**config.mk**
```make
export PLATFORM = asap7
export DESIGN_NAME = hqm_qed_rf_pg_fifo_ctl
export DESIGN_NICKNAME = d
export VERILOG_FILES = /design/src/rtl/hqm_qed_rf_pg_fifo_ctl.sv
export SDC_FILE = /design/constraint.sdc
export NUM_CORES = 1
export LEC_CHECK = 0
export BUFFER_PORTS_ARGS = -buffer_cell BUFx2_ASAP7_75t_R
export CAP_MARGIN = 20
export CORE_MARGIN = 1
export CORE_UTILIZATION = 45
export CORNER = TC
export DETAILED_ROUTE_END_ITERATION = 8
export PLACE_DENSITY_LB_ADDON = 0.1
export SLEW_MARGIN = 5
export SYNTH_ARGS = -nofsm -noshare
export SYNTH_HDL_FRONTEND = slang
export SYNTH_SLANG_ARGS = --single-unit
```
**constraint.sdc**
```tcl
# times in ps, capacitances in fF
create_clock -name clk -period 360 [get_ports clk]
set_input_delay 72 -clock clk [delete_from_list [all_inputs] [get_ports clk]]
set_output_delay 72 -clock clk [all_outputs]
set_load 10 [all_outputs]
```
**src/rtl/hqm_qed_rf_pg_fifo_ctl.sv**
```systemverilog
// hqm_qed_rf_pg_fifo_ctl
// Push/pop FIFO front-end for a power-gated two-port register file. Entries
// are stored in the RF. A 2-deep skid buffer behind the RF read port hides
// the 1-cycle read latency, so the consumer gets one pop per cycle. The power
// FSM walks the RF power-enable daisy-chain and only gates the array once the
// FIFO is completely empty.
module hqm_qed_rf_pg_fifo_ctl #(
    parameter int DEPTH  = 4,
    parameter int DWIDTH = 45,
    parameter int AWIDTH = 2
) (
    input  logic              clk,
    input  logic              rst_n,
    input  logic              pwr_req_on,
    output logic              pwr_on,
    input  logic              push,
    input  logic [DWIDTH-1:0] push_data,
    output logic              push_rdy,
    output logic              pop_v,
    output logic [DWIDTH-1:0] pop_data,
    input  logic              pop_taken,
    output logic [AWIDTH+1:0] cnt,
    output logic              err_push_drop,
    output logic              rf_we,
    output logic [AWIDTH-1:0] rf_waddr,
    output logic [DWIDTH-1:0] rf_wdata,
    output logic              rf_re,
    output logic [AWIDTH-1:0] rf_raddr,
    input  logic [DWIDTH-1:0] rf_rdata,
    output logic              rf_pwr_enable_b_in,
    input  logic              rf_pwr_enable_b_out,
    output logic              rf_pgcb_isol_en
);

    localparam logic [AWIDTH:0] MEM_FULL = (AWIDTH+1)'(DEPTH);

    typedef enum logic [2:0] {
        ST_OFF,
        ST_PUP,
        ST_DEISO,
        ST_ON,
        ST_PDN,
        ST_WAIT_OFF
    } pwr_state_e;

    pwr_state_e        state, state_nxt;
    logic              on;

    logic [AWIDTH-1:0] wptr, rptr;
    logic [AWIDTH:0]   mem_cnt;      // written to the RF, not yet read
    logic              rd_inflight;  // rf_rdata is valid this cycle

    logic [1:0]        obuf_cnt;
    logic              obuf_hd, obuf_tl;
    logic [DWIDTH-1:0] obuf_data [2];

    logic              pop;
    logic [2:0]        rd_occ;

    assign on  = (state == ST_ON);
    assign pop = pop_taken & pop_v;

    // Write side: accept whenever powered and the RF has a free slot
    assign push_rdy = on && (mem_cnt < MEM_FULL);
    assign rf_we    = push & push_rdy;
    assign rf_waddr = wptr;
    assign rf_wdata = rf_we ? push_data : '0;

    // Read side: issue a read only if the skid buffer still has room once the
    // read in flight lands and this cycle's pop leaves. Comparing against
    // 2+pop keeps the arithmetic unsigned.
    assign rd_occ   = 3'(obuf_cnt) + 3'(rd_inflight);
    assign rf_re    = on && (mem_cnt != '0) && (rd_occ < (3'd2 + 3'(pop)));
    assign rf_raddr = rptr;

    assign pop_v    = (obuf_cnt != 2'd0);
    assign pop_data = obuf_data[obuf_hd];

    assign cnt = (AWIDTH+2)'(mem_cnt) + (AWIDTH+2)'(rd_inflight) + (AWIDTH+2)'(obuf_cnt);

    // RF pointers, occupancy and read-valid pipeline
    always_ff @(posedge clk or negedge rst_n) begin
        if (!rst_n) begin
            wptr        <= '0;
            rptr        <= '0;
            mem_cnt     <= '0;
            rd_inflight <= 1'b0;
        end else begin
            if (rf_we) wptr <= wptr + 1'b1;
            if (rf_re) rptr <= rptr + 1'b1;
            case ({rf_we, rf_re})
                2'b10:   mem_cnt <= mem_cnt + 1'b1;
                2'b01:   mem_cnt <= mem_cnt - 1'b1;
                default: mem_cnt <= mem_cnt;
            endcase
            rd_inflight <= rf_re;
        end
    end

    // Skid buffer: RF read data lands at the tail, the consumer pops the head
    always_ff @(posedge clk or negedge rst_n) begin
        if (!rst_n) begin
            obuf_cnt <= 2'd0;
            obuf_hd  <= 1'b0;
            obuf_tl  <= 1'b0;
            for (int i = 0; i < 2; i++) obuf_data[i] <= '0;
        end else begin
            if (rd_inflight) begin
                obuf_data[obuf_tl] <= rf_rdata;
                obuf_tl            <= ~obuf_tl;
            end
            if (pop) obuf_hd <= ~obuf_hd;
            obuf_cnt <= obuf_cnt + 2'(rd_inflight) - 2'(pop);
        end
    end

    // Sticky drop flag: a push the FIFO could not take
    always_ff @(posedge clk or negedge rst_n) begin
        if (!rst_n) err_push_drop <= 1'b0;
        else if (push && !push_rdy) err_push_drop <= 1'b1;
    end

    // Power FSM state register
    always_ff @(posedge clk or negedge rst_n) begin
        if (!rst_n) state <= ST_OFF;
        else        state <= state_nxt;
    end

    // Power FSM next state and power/isolation pins
    always_comb begin
        state_nxt          = state;
        pwr_on             = 1'b0;
        rf_pwr_enable_b_in = 1'b1;
        rf_pgcb_isol_en    = 1'b1;
        case (state)
            ST_OFF: begin
                if (pwr_req_on) state_nxt = ST_PUP;
            end
            ST_PUP: begin
                // A dropped request is ignored here; ON handles the power-down
                rf_pwr_enable_b_in = 1'b0;
                if (!rf_pwr_enable_b_out) state_nxt = ST_DEISO;
            end
            ST_DEISO: begin
                rf_pwr_enable_b_in = 1'b0;
                state_nxt          = ST_ON;
            end
            ST_ON: begin
                pwr_on             = 1'b1;
                rf_pwr_enable_b_in = 1'b0;
                rf_pgcb_isol_en    = 1'b0;
                // A write landing this cycle would be lost, so it holds us in ON
                if (!pwr_req_on && (cnt == '0) && !rf_we) state_nxt = ST_PDN;
            end
            ST_PDN: begin
                rf_pwr_enable_b_in = 1'b0;
                state_nxt          = ST_WAIT_OFF;
            end
            ST_WAIT_OFF: begin
                if (rf_pwr_enable_b_out) state_nxt = ST_OFF;
            end
            default: begin
                state_nxt = ST_OFF;
            end
        endcase
    end

endmodule

```
== Word-level counts from Yosys, hierarchy flattened ==
Cells that the tools add are included.

* Input bits: 96
* Logic and storage cells: 76
* Register bits after elaboration: 106
* Output and inout bits: 106

* Bitwise logic cells: 6
* $lt $le $gt $ge: 5
* Multiplexer cells: 16
* Reduce and logical (&&, ||, !) cells: 17
* $add $sub $neg: 10
* Eq/ne operators: 11

{| class="wikitable"
|+ Operators by type and width
! cell !! count
|-
| 45-bit 2-to-1 mux || 5
|-
| 90-bit bitwise mux || 1
|-
| 45-bit demux with 1-bit select || 1
|-
| 3-bit one-hot mux with 6 select lines || 1
|-
| 3-bit 2-to-1 mux || 4
|-
| 1-bit logical AND || 7
|-
| 3-bit by 2-bit equality test with 1-bit output, second input constant || 2
|-
| 3-bit equality test, second input constant || 2
|-
| 2-bit != test, second input constant || 3
|-
| 3-bit one-hot mux with 2 select lines || 1
|-
| 2-bit by 1-bit adder with 2-bit output, second input constant || 2
|-
| 3-bit by 1-bit adder with 4-bit output || 1
|-
| 4-bit by 2-bit adder with 4-bit output || 1
|-
| 2-bit greater-or-equal comparator, second input constant || 2
|-
| 4-bit zero test || 1
|-
| 1-bit NOT with 2-bit output || 2
|-
| 4-bit AND reduction || 1
|-
| 2-bit nonzero test || 2
|-
| 4-bit OR reduction || 1
|-
| 2-bit by 1-bit adder with 3-bit output || 1
|-
| 2-bit by 1-bit adder with 3-bit output, first input constant || 1
|-
| 3-bit by 1-bit adder with 3-bit output, second input constant || 1
|-
| 3-bit by 1-bit equality test with 1-bit output, second input constant || 1
|-
| 1-bit zero test || 3
|-
| other kinds (14) || 18
|}

== Longest topological paths before layout ==
Gate-level depths: netlist of run 1.

* Depth after elaboration: 7
* Gate-level depth with buffers: 9
* Mapped depth without buffers: 8

== Worst setup path after synthesis of run 1 ==
Ideal clock, no wire load.

* Kind: flip-flop to flip-flop
* Start: register mem_cnt[0]
* End: register state[2]
* Cell stages (with the launch flop): 9
* Data arrival time: 503.8 ps
* Period minus slack after synthesis: 526.6 ps
* Required time: 337.2 ps
* Buffers on the path: 0
* Setup slack: -166.6 ps
* Library setup time: 22.8 ps
* Cells stage by stage: DFFASRHQNx1 > INVx1 > FAx1 > FAx1 > INVx1 > AND5x1 > AOI21x1 > OR4x1 > OAI21x1

* Word-level cells in the longest chain between the ends: 7
* Elaborated cells between the ends (all ways): 11
* Classes of those cells: 2 x add/sub; 1 x order compare; 1 x eq/ne; 1 x bitwise; 6 x reduce/logical

{| class="wikitable"
|+ RTL lines
! item !! RTL line !! text
|-
| start: declaration || 50 || <nowiki>logic [AWIDTH:0] mem_cnt;</nowiki>
|-
| start signal: assignment || 92 || <nowiki>2'b10: mem_cnt <= mem_cnt + 1'b1;</nowiki>
|-
| start signal: assignment || 93 || <nowiki>2'b01: mem_cnt <= mem_cnt - 1'b1;</nowiki>
|-
| start signal: assignment || 94 || <nowiki>default: mem_cnt <= mem_cnt;</nowiki>
|-
| 3-bit by 1-bit adder with 4-bit output || 79 || <nowiki>assign cnt = (AWIDTH+2)'(mem_cnt) + (AWIDTH+2)'(rd_inflight) + (AWIDTH+2)'(obuf_cnt);</nowiki>
|-
| 4-bit by 2-bit adder with 4-bit output || 79 ||
|-
| via cnt[1] || 22 || <nowiki>output logic [AWIDTH+1:0] cnt,</nowiki>
|-
| 4-bit zero test || 153 || <nowiki>if (!pwr_req_on && (cnt == '0) && !rf_we) state_nxt = ST_PDN;</nowiki>
|-
| 1-bit logical AND (2 in a row) || 153 ||
|-
| 2-bit by 1-bit != test with 1-bit output (no line) || n/a ||
|-
| 4-bit AND reduction (no line) || n/a ||
|-
| end signal: assignment || 126 || <nowiki>else state <= state_nxt;</nowiki>
|-
| end: declaration || 46 || <nowiki>pwr_state_e state, state_nxt;</nowiki>
|}

The timed path passes the listed nets, and every way through them passes these cells.
A chain may end at the register's enable or synchronous reset.

== Worst setup path in the final report of run 1 ==
* Start: register mem_cnt[2]
* End: output rf_wdata[18]

* Word-level cells in the longest chain between the ends: 4

{| class="wikitable"
|+ RTL lines
! item !! RTL line !! text
|-
| 3-bit < comparator || 64 || <nowiki>assign push_rdy = on && (mem_cnt < MEM_FULL);</nowiki>
|-
| 1-bit logical AND || 64 ||
|-
| 1-bit bitwise AND || 65 || <nowiki>assign rf_we = push & push_rdy;</nowiki>
|-
| 45-bit 2-to-1 mux || 67 || <nowiki>assign rf_wdata = rf_we ? push_data : '0;</nowiki>
|-
| end: declaration || 26 || <nowiki>output logic [DWIDTH-1:0] rf_wdata,</nowiki>
|}

Every way passes these cells.

==> impl_metrics.env, run 1 <==
export IMPL_p_total_uw=2530
export IMPL_wl_mm=1.92
export IMPL_final_layout_size_suffix_gt1_frac=0.422
export IMPL_failed_checks="negative setup slack"
export IMPL_finalHoldViolations=0
export IMPL_post_dp_hpwl_mm=1.30
export IMPL_power_density_nw_per_um2=22700
export IMPL_io_buffers=201
export IMPL_setup_viol=47
export IMPL_fmaxAchievable_mhz=2690
export IMPL_clock_latency_ps=67
export IMPL_finalCritPeriodShare=1.03
export IMPL_p_leak_uw=0.0943
export IMPL_drt_iter0_markers=126
export IMPL_synth_compound_area_frac=0.174
export IMPL_drt_first_pass_iters=4
export IMPL_cts_root_buf="BUFx4"
export IMPL_io_pins=202
export IMPL_cp_data_arrival_time_ps=300
export IMPL_num_rows=49
export IMPL_coreArea_sq_um=178
export IMPL_die_area_sq_um=240
export IMPL_synth_top_flop_cell="DFFASRHQNx1"
export IMPL_vias=6238
export IMPL_cap_violations=0
export IMPL_relSlewSlack=0.483
export IMPL_async_flop_share=1.00
export IMPL_grt_max_degree=82
export IMPL_required_ps=288
export IMPL_nNetsFinal=1002
export IMPL_synth_area_leader_cell="DFFASRHQNx1"
export IMPL_hold_slack_ps=5.79
export IMPL_synthXorXnorAreaFrac=0.0260
export IMPL_syn_avg_cell_area_sq_um=0.139
export IMPL_peakVddDrop_mv=4.90
export IMPL_rsz0062_at_grt="true"
export IMPL_wl_per_cell_um=1.91
export IMPL_tns_ps=-416
export IMPL_syn_area_sq_um=82.0
export IMPL_cts_buffers=9
export IMPL_cp_max_fo=11
export IMPL_clkSinkCount=106
export IMPL_setup_slack_ps=-12.0
export IMPL_clk_path_buf_depth=2
export IMPL_yosysMostFrequentCell="DFFASRHQNx1"
export IMPL_worstSetupStartpointType="register"
export IMPL_rrSetupSlack_ps=29
export IMPL_syn_to_final_growth_pct=36.2
export IMPL_synth_commonest_cells="DFFASRHQNx1, NOR2x1, AO21x1"
export IMPL_min_period_ps=372
export IMPL_synth_cell_types=32
export IMPL_detail_route_vias_per_cell=6.19
export IMPL_cts_tree="built"
export IMPL_ant_nets=0
export IMPL_fillers=964
export IMPL_fp_dieW_um=15.5
export IMPL_synthSimpleGateAreaFrac=0.228
export IMPL_postLayoutCoreUtil=0.628
export IMPL_tightest_slew_ps=165
export IMPL_track_usage=0.0921
export IMPL_slew_violations=0
export IMPL_status="complete, but fails checks"
export IMPL_chipHeight_um=15.5
export IMPL_synthCells=588
export IMPL_ys_warnings_count=1
export IMPL_critPathKind="register to primary output"
export IMPL_skew_ps=4.67
export IMPL_synth_comb_area_leader="simple AND/OR/NAND/NOR gates"
export IMPL_synth_fa_ha_area_frac=0.00498
export IMPL_worstSetupEndpointType="primary output"
export IMPL_grt_pass1_vias=6071
export IMPL_seq_area_frac_synth=0.490
export IMPL_synth_top_area_share=0.490
export IMPL_htreeDepth=3
export IMPL_hp_class="input port to async pin"
export IMPL_path_clk_slew_ps=30
export IMPL_start_util=0.461
export IMPL_ys_ff_latch=106
export IMPL_yosys_top_cells_area="DFFASRHQNx1, NOR2x1, AO21x1, OA21x2, NAND2x1"
export IMPL_drc=0
export IMPL_grt_pass1_wl_mm=2.91
export IMPL_place_congestion=0.639
export IMPL_diodes=0
export IMPL_gr_total_overflow=0
[worst max-delay path, stage by stage, from the launching register on]
cell and delay, ps:
DFFASRHQNx1 68, INVx2 13, OR5x2 59, BUFx12f 27, INVx6 14, AND2x2 24
BUFx6f 23
[report_power, final]
| group | total [uW] | internal, uW | switching (uW) |
|---|---|---|---|
| logic | 1660 | 653 | 1010 |
| registers | 684 | 557 | 127 |
| clock network | 184 | 69.6 | 115 |
| total | 2530 | 1280 | 1250 |
[flip-flops by register name, summed over array words and instances, names as in the netlist]
name / flops
mem_cnt: 3
obuf_cnt: 2
rd_inflight: 1
state: 3
err_push_drop: 1
rf_raddr: 2
obuf_tl: 1
obuf_data: 90
rf_waddr: 2
obuf_hd: 1
[cells by family after synthesis]
| kind of cell | count (synthesis) |
|---|---|
| xor+xnor | 13 |
| fa+ha+maj | 2 |
| flops | 106 |
| other cells | 1 |
| compound gates | 151 |
| buf+inv | 105 |
| simple gates | 210 |
[through the flow]
| step | setup slack (ps) | cells | instance area, sq um |
|---|---|---|---|
| floorplan | -158 | 693 | 86.6 |
| global placement | 13.8 | 970 | 103 |
| detailed placement | 9.62 | 970 | 103 |
| CTS | -13.2 | 995 | 109 |
| global route | -23.0 | 1007 | 112 |
| finish | -12.0 | 1007 | 112 |
[routing by layer]
layer	GRT usage	wire length (um)	vias up
M1	-	-	2348
M2	0.201	693	3346
M3	0.175	908	375
M4	0.0308	159	165
M5	0.0494	159	4
M6	0	0	0
M7	0	0	-
[layout by cell type (no fill, tap or decap), drive strengths merged, types with 4 or more instances in the layout]
master	instances
OAI21	4
DFFASRHQN	106
NAND2	54
AO21	90
OA21	52
XNOR2	12
INV	73
NOR2	91
BUF	248
AND2	51
AND3	5
TIEHI	106
[path summary, 6_finish.rpt]
path / startpoint / end / cells past startpoint
max: mem_cnt[2]$_DFFE_PN0P_ / rf_wdata[18] / 6
min: rst_n / obuf_data[77]$_DFFE_PN0P_ / 1
max reg2reg: rd_inflight$_DFF_PN0_ / state[2]$_DFFE_PN0P_ / 8
min reg2reg: err_push_drop$_DFFE_PN0P_ / err_push_drop$_DFFE_PN0P_ / 1
max in group asynchronous: rst_n / obuf_data[43]$_DFFE_PN0P_ / 2
min in group clk: rf_rdata[6] / obuf_data[6]$_DFFE_PN0P_ / 2
[area by class of cell]
class                   instances  area [sq um]  share of cell area
tie cells                     106          4.64              0.0415
clock inverters                 3         0.277             0.00248
flip-flops and latches        106          40.2               0.360
well taps                      98          2.86              0.0256
clock buffers                  13          1.34              0.0120
inverters                      66          3.16              0.0283
multi-input cells             376          35.9               0.322
repair inverters                4         0.394             0.00353
repair buffers                235          22.9               0.205
[timing repair]
action	4_1_cts	5_1_grt
pin swaps	3	2
gates cloned	4	2
endpoints found under the setup margin	82	92
endpoints found under the hold margin	0	0
setup buffers	5	10
hold buffers	0	0
resized for setup	162	60
No activity file was read; power rests on OpenSTA's default activity.
==> run 2, diff against run 1 <==
CELL_PAD_IN_SITES_DETAIL_PLACEMENT = 1   (was unset)
CELL_PAD_IN_SITES_GLOBAL_PLACEMENT = 1   (was unset)
CORE_UTILIZATION = 41   (was 45)
==> impl_metrics.env, run 2 (synthesized netlist as in run 1, its figures left out) <==
export IMPL_tns_ps=-538
export IMPL_p_leak_uw=0.102
export IMPL_place_ws_ps=6.56
export IMPL_cp_slowest_cell="DFFASRHQNx1"
export IMPL_min_period_ps=377
export IMPL_diodes=0
export IMPL_postLayoutCoreUtil=0.582
export IMPL_post_dp_hpwl_mm=1.44
export IMPL_dpl_cell_area_sq_um=103
export IMPL_reg2reg_from="obuf_cnt[0]$_DFF_PN0_"
export IMPL_hp_class="input port to async pin"
export IMPL_rsz0062_at_grt="true"
export IMPL_clock_latency_ps=67
export IMPL_worstSetupStartpointType="register"
export IMPL_wl_per_cell_um=2.05
export IMPL_gr_total_overflow=0
export IMPL_track_usage=0.0970
export IMPL_peakVddDrop_mv=7.92
export IMPL_io_buffers=201
export IMPL_largest_register_ff_count=90
export IMPL_design_area_sq_um=115
export IMPL_failed_checks="negative setup slack"
export IMPL_grt_pass1_vias=6471
export IMPL_critPathTopFamily="simple AND/OR/NAND/NOR gates"
export IMPL_required_ps=288
export IMPL_clkSinkCount=106
export IMPL_syn_to_final_growth_pct=40.5
export IMPL_drt_iter0_markers=156
export IMPL_drt_first_pass_iters=2
export IMPL_place_congestion=0.597
export IMPL_ant_nets=0
export IMPL_detail_route_vias_per_cell=6.11
export IMPL_final_cell_mix="BUFx2, DFFASRHQNx1, TIEHIx1"
export IMPL_cts_hold_repair_buffers=0
export IMPL_io_pins=202
export IMPL_slew_violations=0
export IMPL_cp_max_fo=7
export IMPL_path_clk_slew_ps=30
export IMPL_skew_ps=4.48
export IMPL_num_rows=52
export IMPL_nNetsFinal=1004
export IMPL_die_area_sq_um=261
export IMPL_status="complete, but fails checks"
export IMPL_cp_slowest_stage_delay_ps=67
export IMPL_regMostFlops="obuf_data"
export IMPL_power_density_nw_per_um2=22500
export IMPL_crit_buf_inv=4
export IMPL_path_cells="INVx2 > OR5x2 > BUFx12f > INVx5 > AND2x2 > BUFx6f"
export IMPL_coreArea_sq_um=198
export IMPL_worstSetupEndpointType="primary output"
export IMPL_reg_top3="obuf_data x90, mem_cnt x3, state x3"
export IMPL_cts_tree="built"
export IMPL_relSlewSlack=0.368
export IMPL_cts_root_buf="BUFx4"
export IMPL_grt_max_degree=90
export IMPL_finalHoldViolations=0
export IMPL_fmaxAchievable_mhz=2660
export IMPL_start_util=0.414
export IMPL_cp_data_arrival_time_ps=305
export IMPL_wl_mm=2.08
export IMPL_final_common_cell="BUFx2"
export IMPL_htreeDepth=3
export IMPL_tightest_slew_ps=202
export IMPL_chipHeight_um=16.1
export IMPL_final_layout_size_suffix_gt1_frac=0.441
export IMPL_cap_violations=0
export IMPL_fp_dieW_um=16.1
export IMPL_finalCritPeriodShare=1.05
export IMPL_drc=0
export IMPL_cts_buffers=9
export IMPL_hold_slack_ps=13.1
export IMPL_setup_slack_ps=-16.5
export IMPL_grt_pass1_wl_mm=3.26
export IMPL_vias=6200
export IMPL_crit_start="state[2]$_DFFE_PN0P_"
export IMPL_critPathKind="register to primary output"
export IMPL_setup_viol=47
export IMPL_clk_path_buf_depth=2
==> run 2: changes by cell type in the layout (fill, tap and decap cells not counted), moves of 5 or more <==
cell     previous run  this run
NAND2x1            52        36
BUFx6f             50        40
BUFx12f             5        16
BUFx2             122       114
NAND2x2             2        18
BUFx4f              0         5
AND2x4              5        13
AND2x2             46        38
==> run 2: final cells by class <==
| class | count | area (sq um) |
|---|---|---|
| fill | 1474 | 82.7 |
| clock buffer | 13 | 1.44 |
| timing repair buffer | 236 | 24.5 |
| tap | 104 | 3.03 |
| inverter | 66 | 3.13 |
| sequential | 106 | 40.2 |
| tie | 106 | 4.64 |
| clock inverter | 3 | 0.262 |
| multi-input combinational | 376 | 37.3 |
| timing repair inverter | 5 | 0.612 |
==> run 2: routing by layer <==
metal / global-route usage / vias up / routed length [um]
M7: 0 / - / 0
M3: 0.203 / 293 / 1070
M1: - / 2354 / -
M5: 0.0483 / 0 / 170
M4: 0.0312 / 161 / 118
M2: 0.193 / 3392 / 717
M6: 0 / 0 / 0
==> run 2: worst paths after layout <==
path / endpoint / slack, ps / cells after the start
min in group clk: obuf_data[54]$_DFFE_PN0P_ / 20 / 2
worst min register to register: rf_raddr[1]$_DFFE_PN0P_ / 59 / 1
max in group asynchronous: rf_raddr[1]$_DFFE_PN0P_ / 221 / 2
worst min-delay path: obuf_data[19]$_DFFE_PN0P_ / 13 / 1
worst max-delay path: rf_wdata[6] / -17 / 6
worst max register to register: state[2]$_DFFE_PN0P_ / 30 / 8
==> run 2: where the power goes <==
group / switching [uW] / internal [uW]
clock network: 114 / 75.6
registers: 137 / 557
logic: 1030 / 679
==> run 2: what timing repair did <==
action / CTS / global route
gates cloned: 5 / 0
endpoints found under the setup margin: 64 / 91
setup buffers: 12 / 5
pin swaps: 15 / 13
gates resized for setup: 193 / 75
==> run 2: through the flow <==
step / total power [uW] / cells
finish: 2590 / 1015
global route: 2680 / 1015
CTS: 2500 / 1010
detailed placement: 2260 / 977
global placement: 2240 / 977
floorplan: 2000 / 693
==> run 3, diff against run 2 <==
REMOVE_ABC_BUFFERS = 1   (was unset)
==> impl_metrics.env, run 3 (synthesized netlist as in run 1, its figures left out) <==
export IMPL_status="complete, but fails checks"
export IMPL_failed_checks="negative setup slack"
export IMPL_wirelength_m2_um=714
export IMPL_rsz0062_at_grt="true"
export IMPL_start_util=0.414
export IMPL_cp_slowest_stage_delay_ps=68
export IMPL_post_dp_hpwl_mm=1.45
export IMPL_finalHoldViolations=0
export IMPL_path_clk_slew_ps=32
export IMPL_grt_pass1_wl_mm=3.21
export IMPL_coreArea_sq_um=198
export IMPL_drc=0
export IMPL_grt_max_degree=48
export IMPL_final_common_cell="BUFx2"
export IMPL_gr_total_overflow=0
export IMPL_routed_wl_m4_um=284
export IMPL_largest_register_ff_count=90
export IMPL_drt_first_pass_iters=2
export IMPL_clock_power_share=0.077
export IMPL_critPathKind="register to primary output"
export IMPL_intPower_uw=1280
export IMPL_relSlewSlack=0.475
export IMPL_cap_violations=0
export IMPL_p_leak_uw=0.0935
export IMPL_die_area_sq_um=261
export IMPL_slew_violations=0
export IMPL_dpl_cell_count=976
export IMPL_setup_slack_ps=-14.3
export IMPL_setup_viol=48
export IMPL_diodes=0
export IMPL_regMostFlops="obuf_data"
export IMPL_path_cells="INVx2 > OR5x2 > BUFx12f > INVx3 > AND2x2 > BUFx6f"
export IMPL_vias=6173
export IMPL_clock_latency_ps=68
export IMPL_peakVddDrop_mv=5.39
export IMPL_skew_ps=5.25
export IMPL_worstSetupStartpointType="register"
export IMPL_place_congestion=0.631
export IMPL_seq_power_share=0.269
export IMPL_num_rows=52
export IMPL_finalCritPeriodShare=1.04
export IMPL_htreeDepth=3
export IMPL_final_layout_size_suffix_gt1_frac=0.422
export IMPL_route_m3_wl_mm=1.01
export IMPL_chipHeight_um=16.1
export IMPL_cp_max_fo=7
export IMPL_nNetsFinal=1002
export IMPL_io_buffers=201
export IMPL_cp_slowest_cell="DFFASRHQNx1"
export IMPL_worstSetupEndpointType="primary output"
export IMPL_drt_iter0_markers=118
export IMPL_wl_per_cell_um=2.06
export IMPL_critPathTopFamily="simple AND/OR/NAND/NOR gates"
export IMPL_track_usage=0.0944
export IMPL_min_period_ps=374
export IMPL_required_ps=288
export IMPL_reg2reg_from="rd_inflight$_DFF_PN0_"
export IMPL_ant_nets=0
export IMPL_crit_buf_inv=4
export IMPL_pwr_share_comb=0.654
export IMPL_fmaxAchievable_mhz=2670
export IMPL_final_cell_mix="BUFx2, DFFASRHQNx1, TIEHIx1"
export IMPL_grt_pass1_vias=6498
export IMPL_syn_to_final_growth_pct=36.1
export IMPL_power_density_nw_per_um2=22800
export IMPL_fp_dieW_um=16.1
export IMPL_cts_tree="built"
export IMPL_cts_buffers=9
export IMPL_hp_class="input port to async pin"
export IMPL_reg_top3="obuf_data x90, mem_cnt x3, state x3"
export IMPL_tightest_slew_ps=168
export IMPL_fillers=1450
export IMPL_crit_start="state[2]$_DFFE_PN0P_"
export IMPL_clk_path_buf_depth=2
export IMPL_cts_hold_repair_buffers=0
export IMPL_detail_route_vias_per_cell=6.09
export IMPL_cts_root_buf="BUFx4"
export IMPL_postLayoutCoreUtil=0.564
export IMPL_switching_share=0.496
export IMPL_fin_cells=1013
export IMPL_switchingPower_uw=1260
export IMPL_io_pins=202
export IMPL_cp_data_arrival_time_ps=302
export IMPL_wl_mm=2.09
export IMPL_clkSinkCount=106
## run 3: cell count changes in the layout (fill, tap and decap cells not counted), moves of 8 or more
cell and change:
NAND2x1 +18, NAND2x2 -18, BUFx12f -13, AND2x2 +11, AND2x4 -11, BUFx3 -11, BUFx2 +9, BUFx6f +8
## run 3: worst reg2reg max path, delay by kind of cell, from the launching register on
kind / cells / stage delay, ps
adder cells (fa/ha/maj): 2 / 99
buffers and inverters: 3 / 57
AND/OR/NAND/NOR: 2 / 79
flip-flops: 1 / 70
AO/OA/AOI/OAI: 2 / 27
## run 3: metal layers
metal	part of all wire	global-route usage	up-vias
M3	0.48	0.187	382
M7	0	0	-
M4	0.14	0.0626	80
M2	0.34	0.186	3361
M6	0	0	0
M5	0.039	0.0304	0
M1	-	-	2350
## run 3: path summary, 6_finish.rpt
check | end | depth (start not counted) | slack (ps)
setup / recovery | rf_wdata[40] | 6 | -14
hold / removal | state[0]$_DFFE_PN0P_ | 1 | 11
setup reg to reg | state[2]$_DFFE_PN0P_ | 9 | 13
hold reg to reg | err_push_drop$_DFFE_PN0P_ | 1 | 54
max in group asynchronous | obuf_data[48]$_DFFE_PN0P_ | 2 | 230
min in group clk | obuf_data[70]$_DFFE_PN0P_ | 2 | 21
## run 3: final cells by class
cell class	count	area, sq um	share of cell area
Tap cell	104	3.03	0.0272
Tie cell	106	4.64	0.0415
Clock buffer	12	1.37	0.0123
Sequential cell	106	40.2	0.360
Timing Repair Buffer	234	22.7	0.203
Inverter	66	3.15	0.0282
Multi-Input combinational cell	376	35.6	0.319
Timing Repair inverter	5	0.481	0.00431
Clock inverter	4	0.408	0.00366
## run 3: through the flow
stage,TNS (ps),power (uW),setup slack (ps),hold slack [ps],area (sq um)
floorplan,-12693,1950,-181,50.8,83.4
global route,-1127,2630,-25.8,12.1,112
global placement,0,2240,9.84,55.5,103
CTS,-632,2490,-17.6,14.3,110
finish,-571,2540,-14.3,10.6,112
detailed placement,0,2260,7.83,55.9,103
## run 3: power by group through the flow
| stage | logic (uW) | clock network (uW) | registers (uW) |
|---|---|---|---|
| after floorplan | 1210 | 0 | 742 |
| after global placement | 1550 | 0 | 692 |
| after detailed placement | 1560 | 0 | 698 |
| after CTS | 1610 | 199 | 686 |
| after global routing | 1730 | 209 | 695 |
| final | 1660 | 195 | 684 |
## run 3: repair_timing
action	4_1_cts	5_1_grt
gates cloned	5	3
setup buffers	7	6
gates resized for setup	167	42
endpoints found under the setup margin	50	82
pin swaps	6	3
hold endpoints to repair	0	0
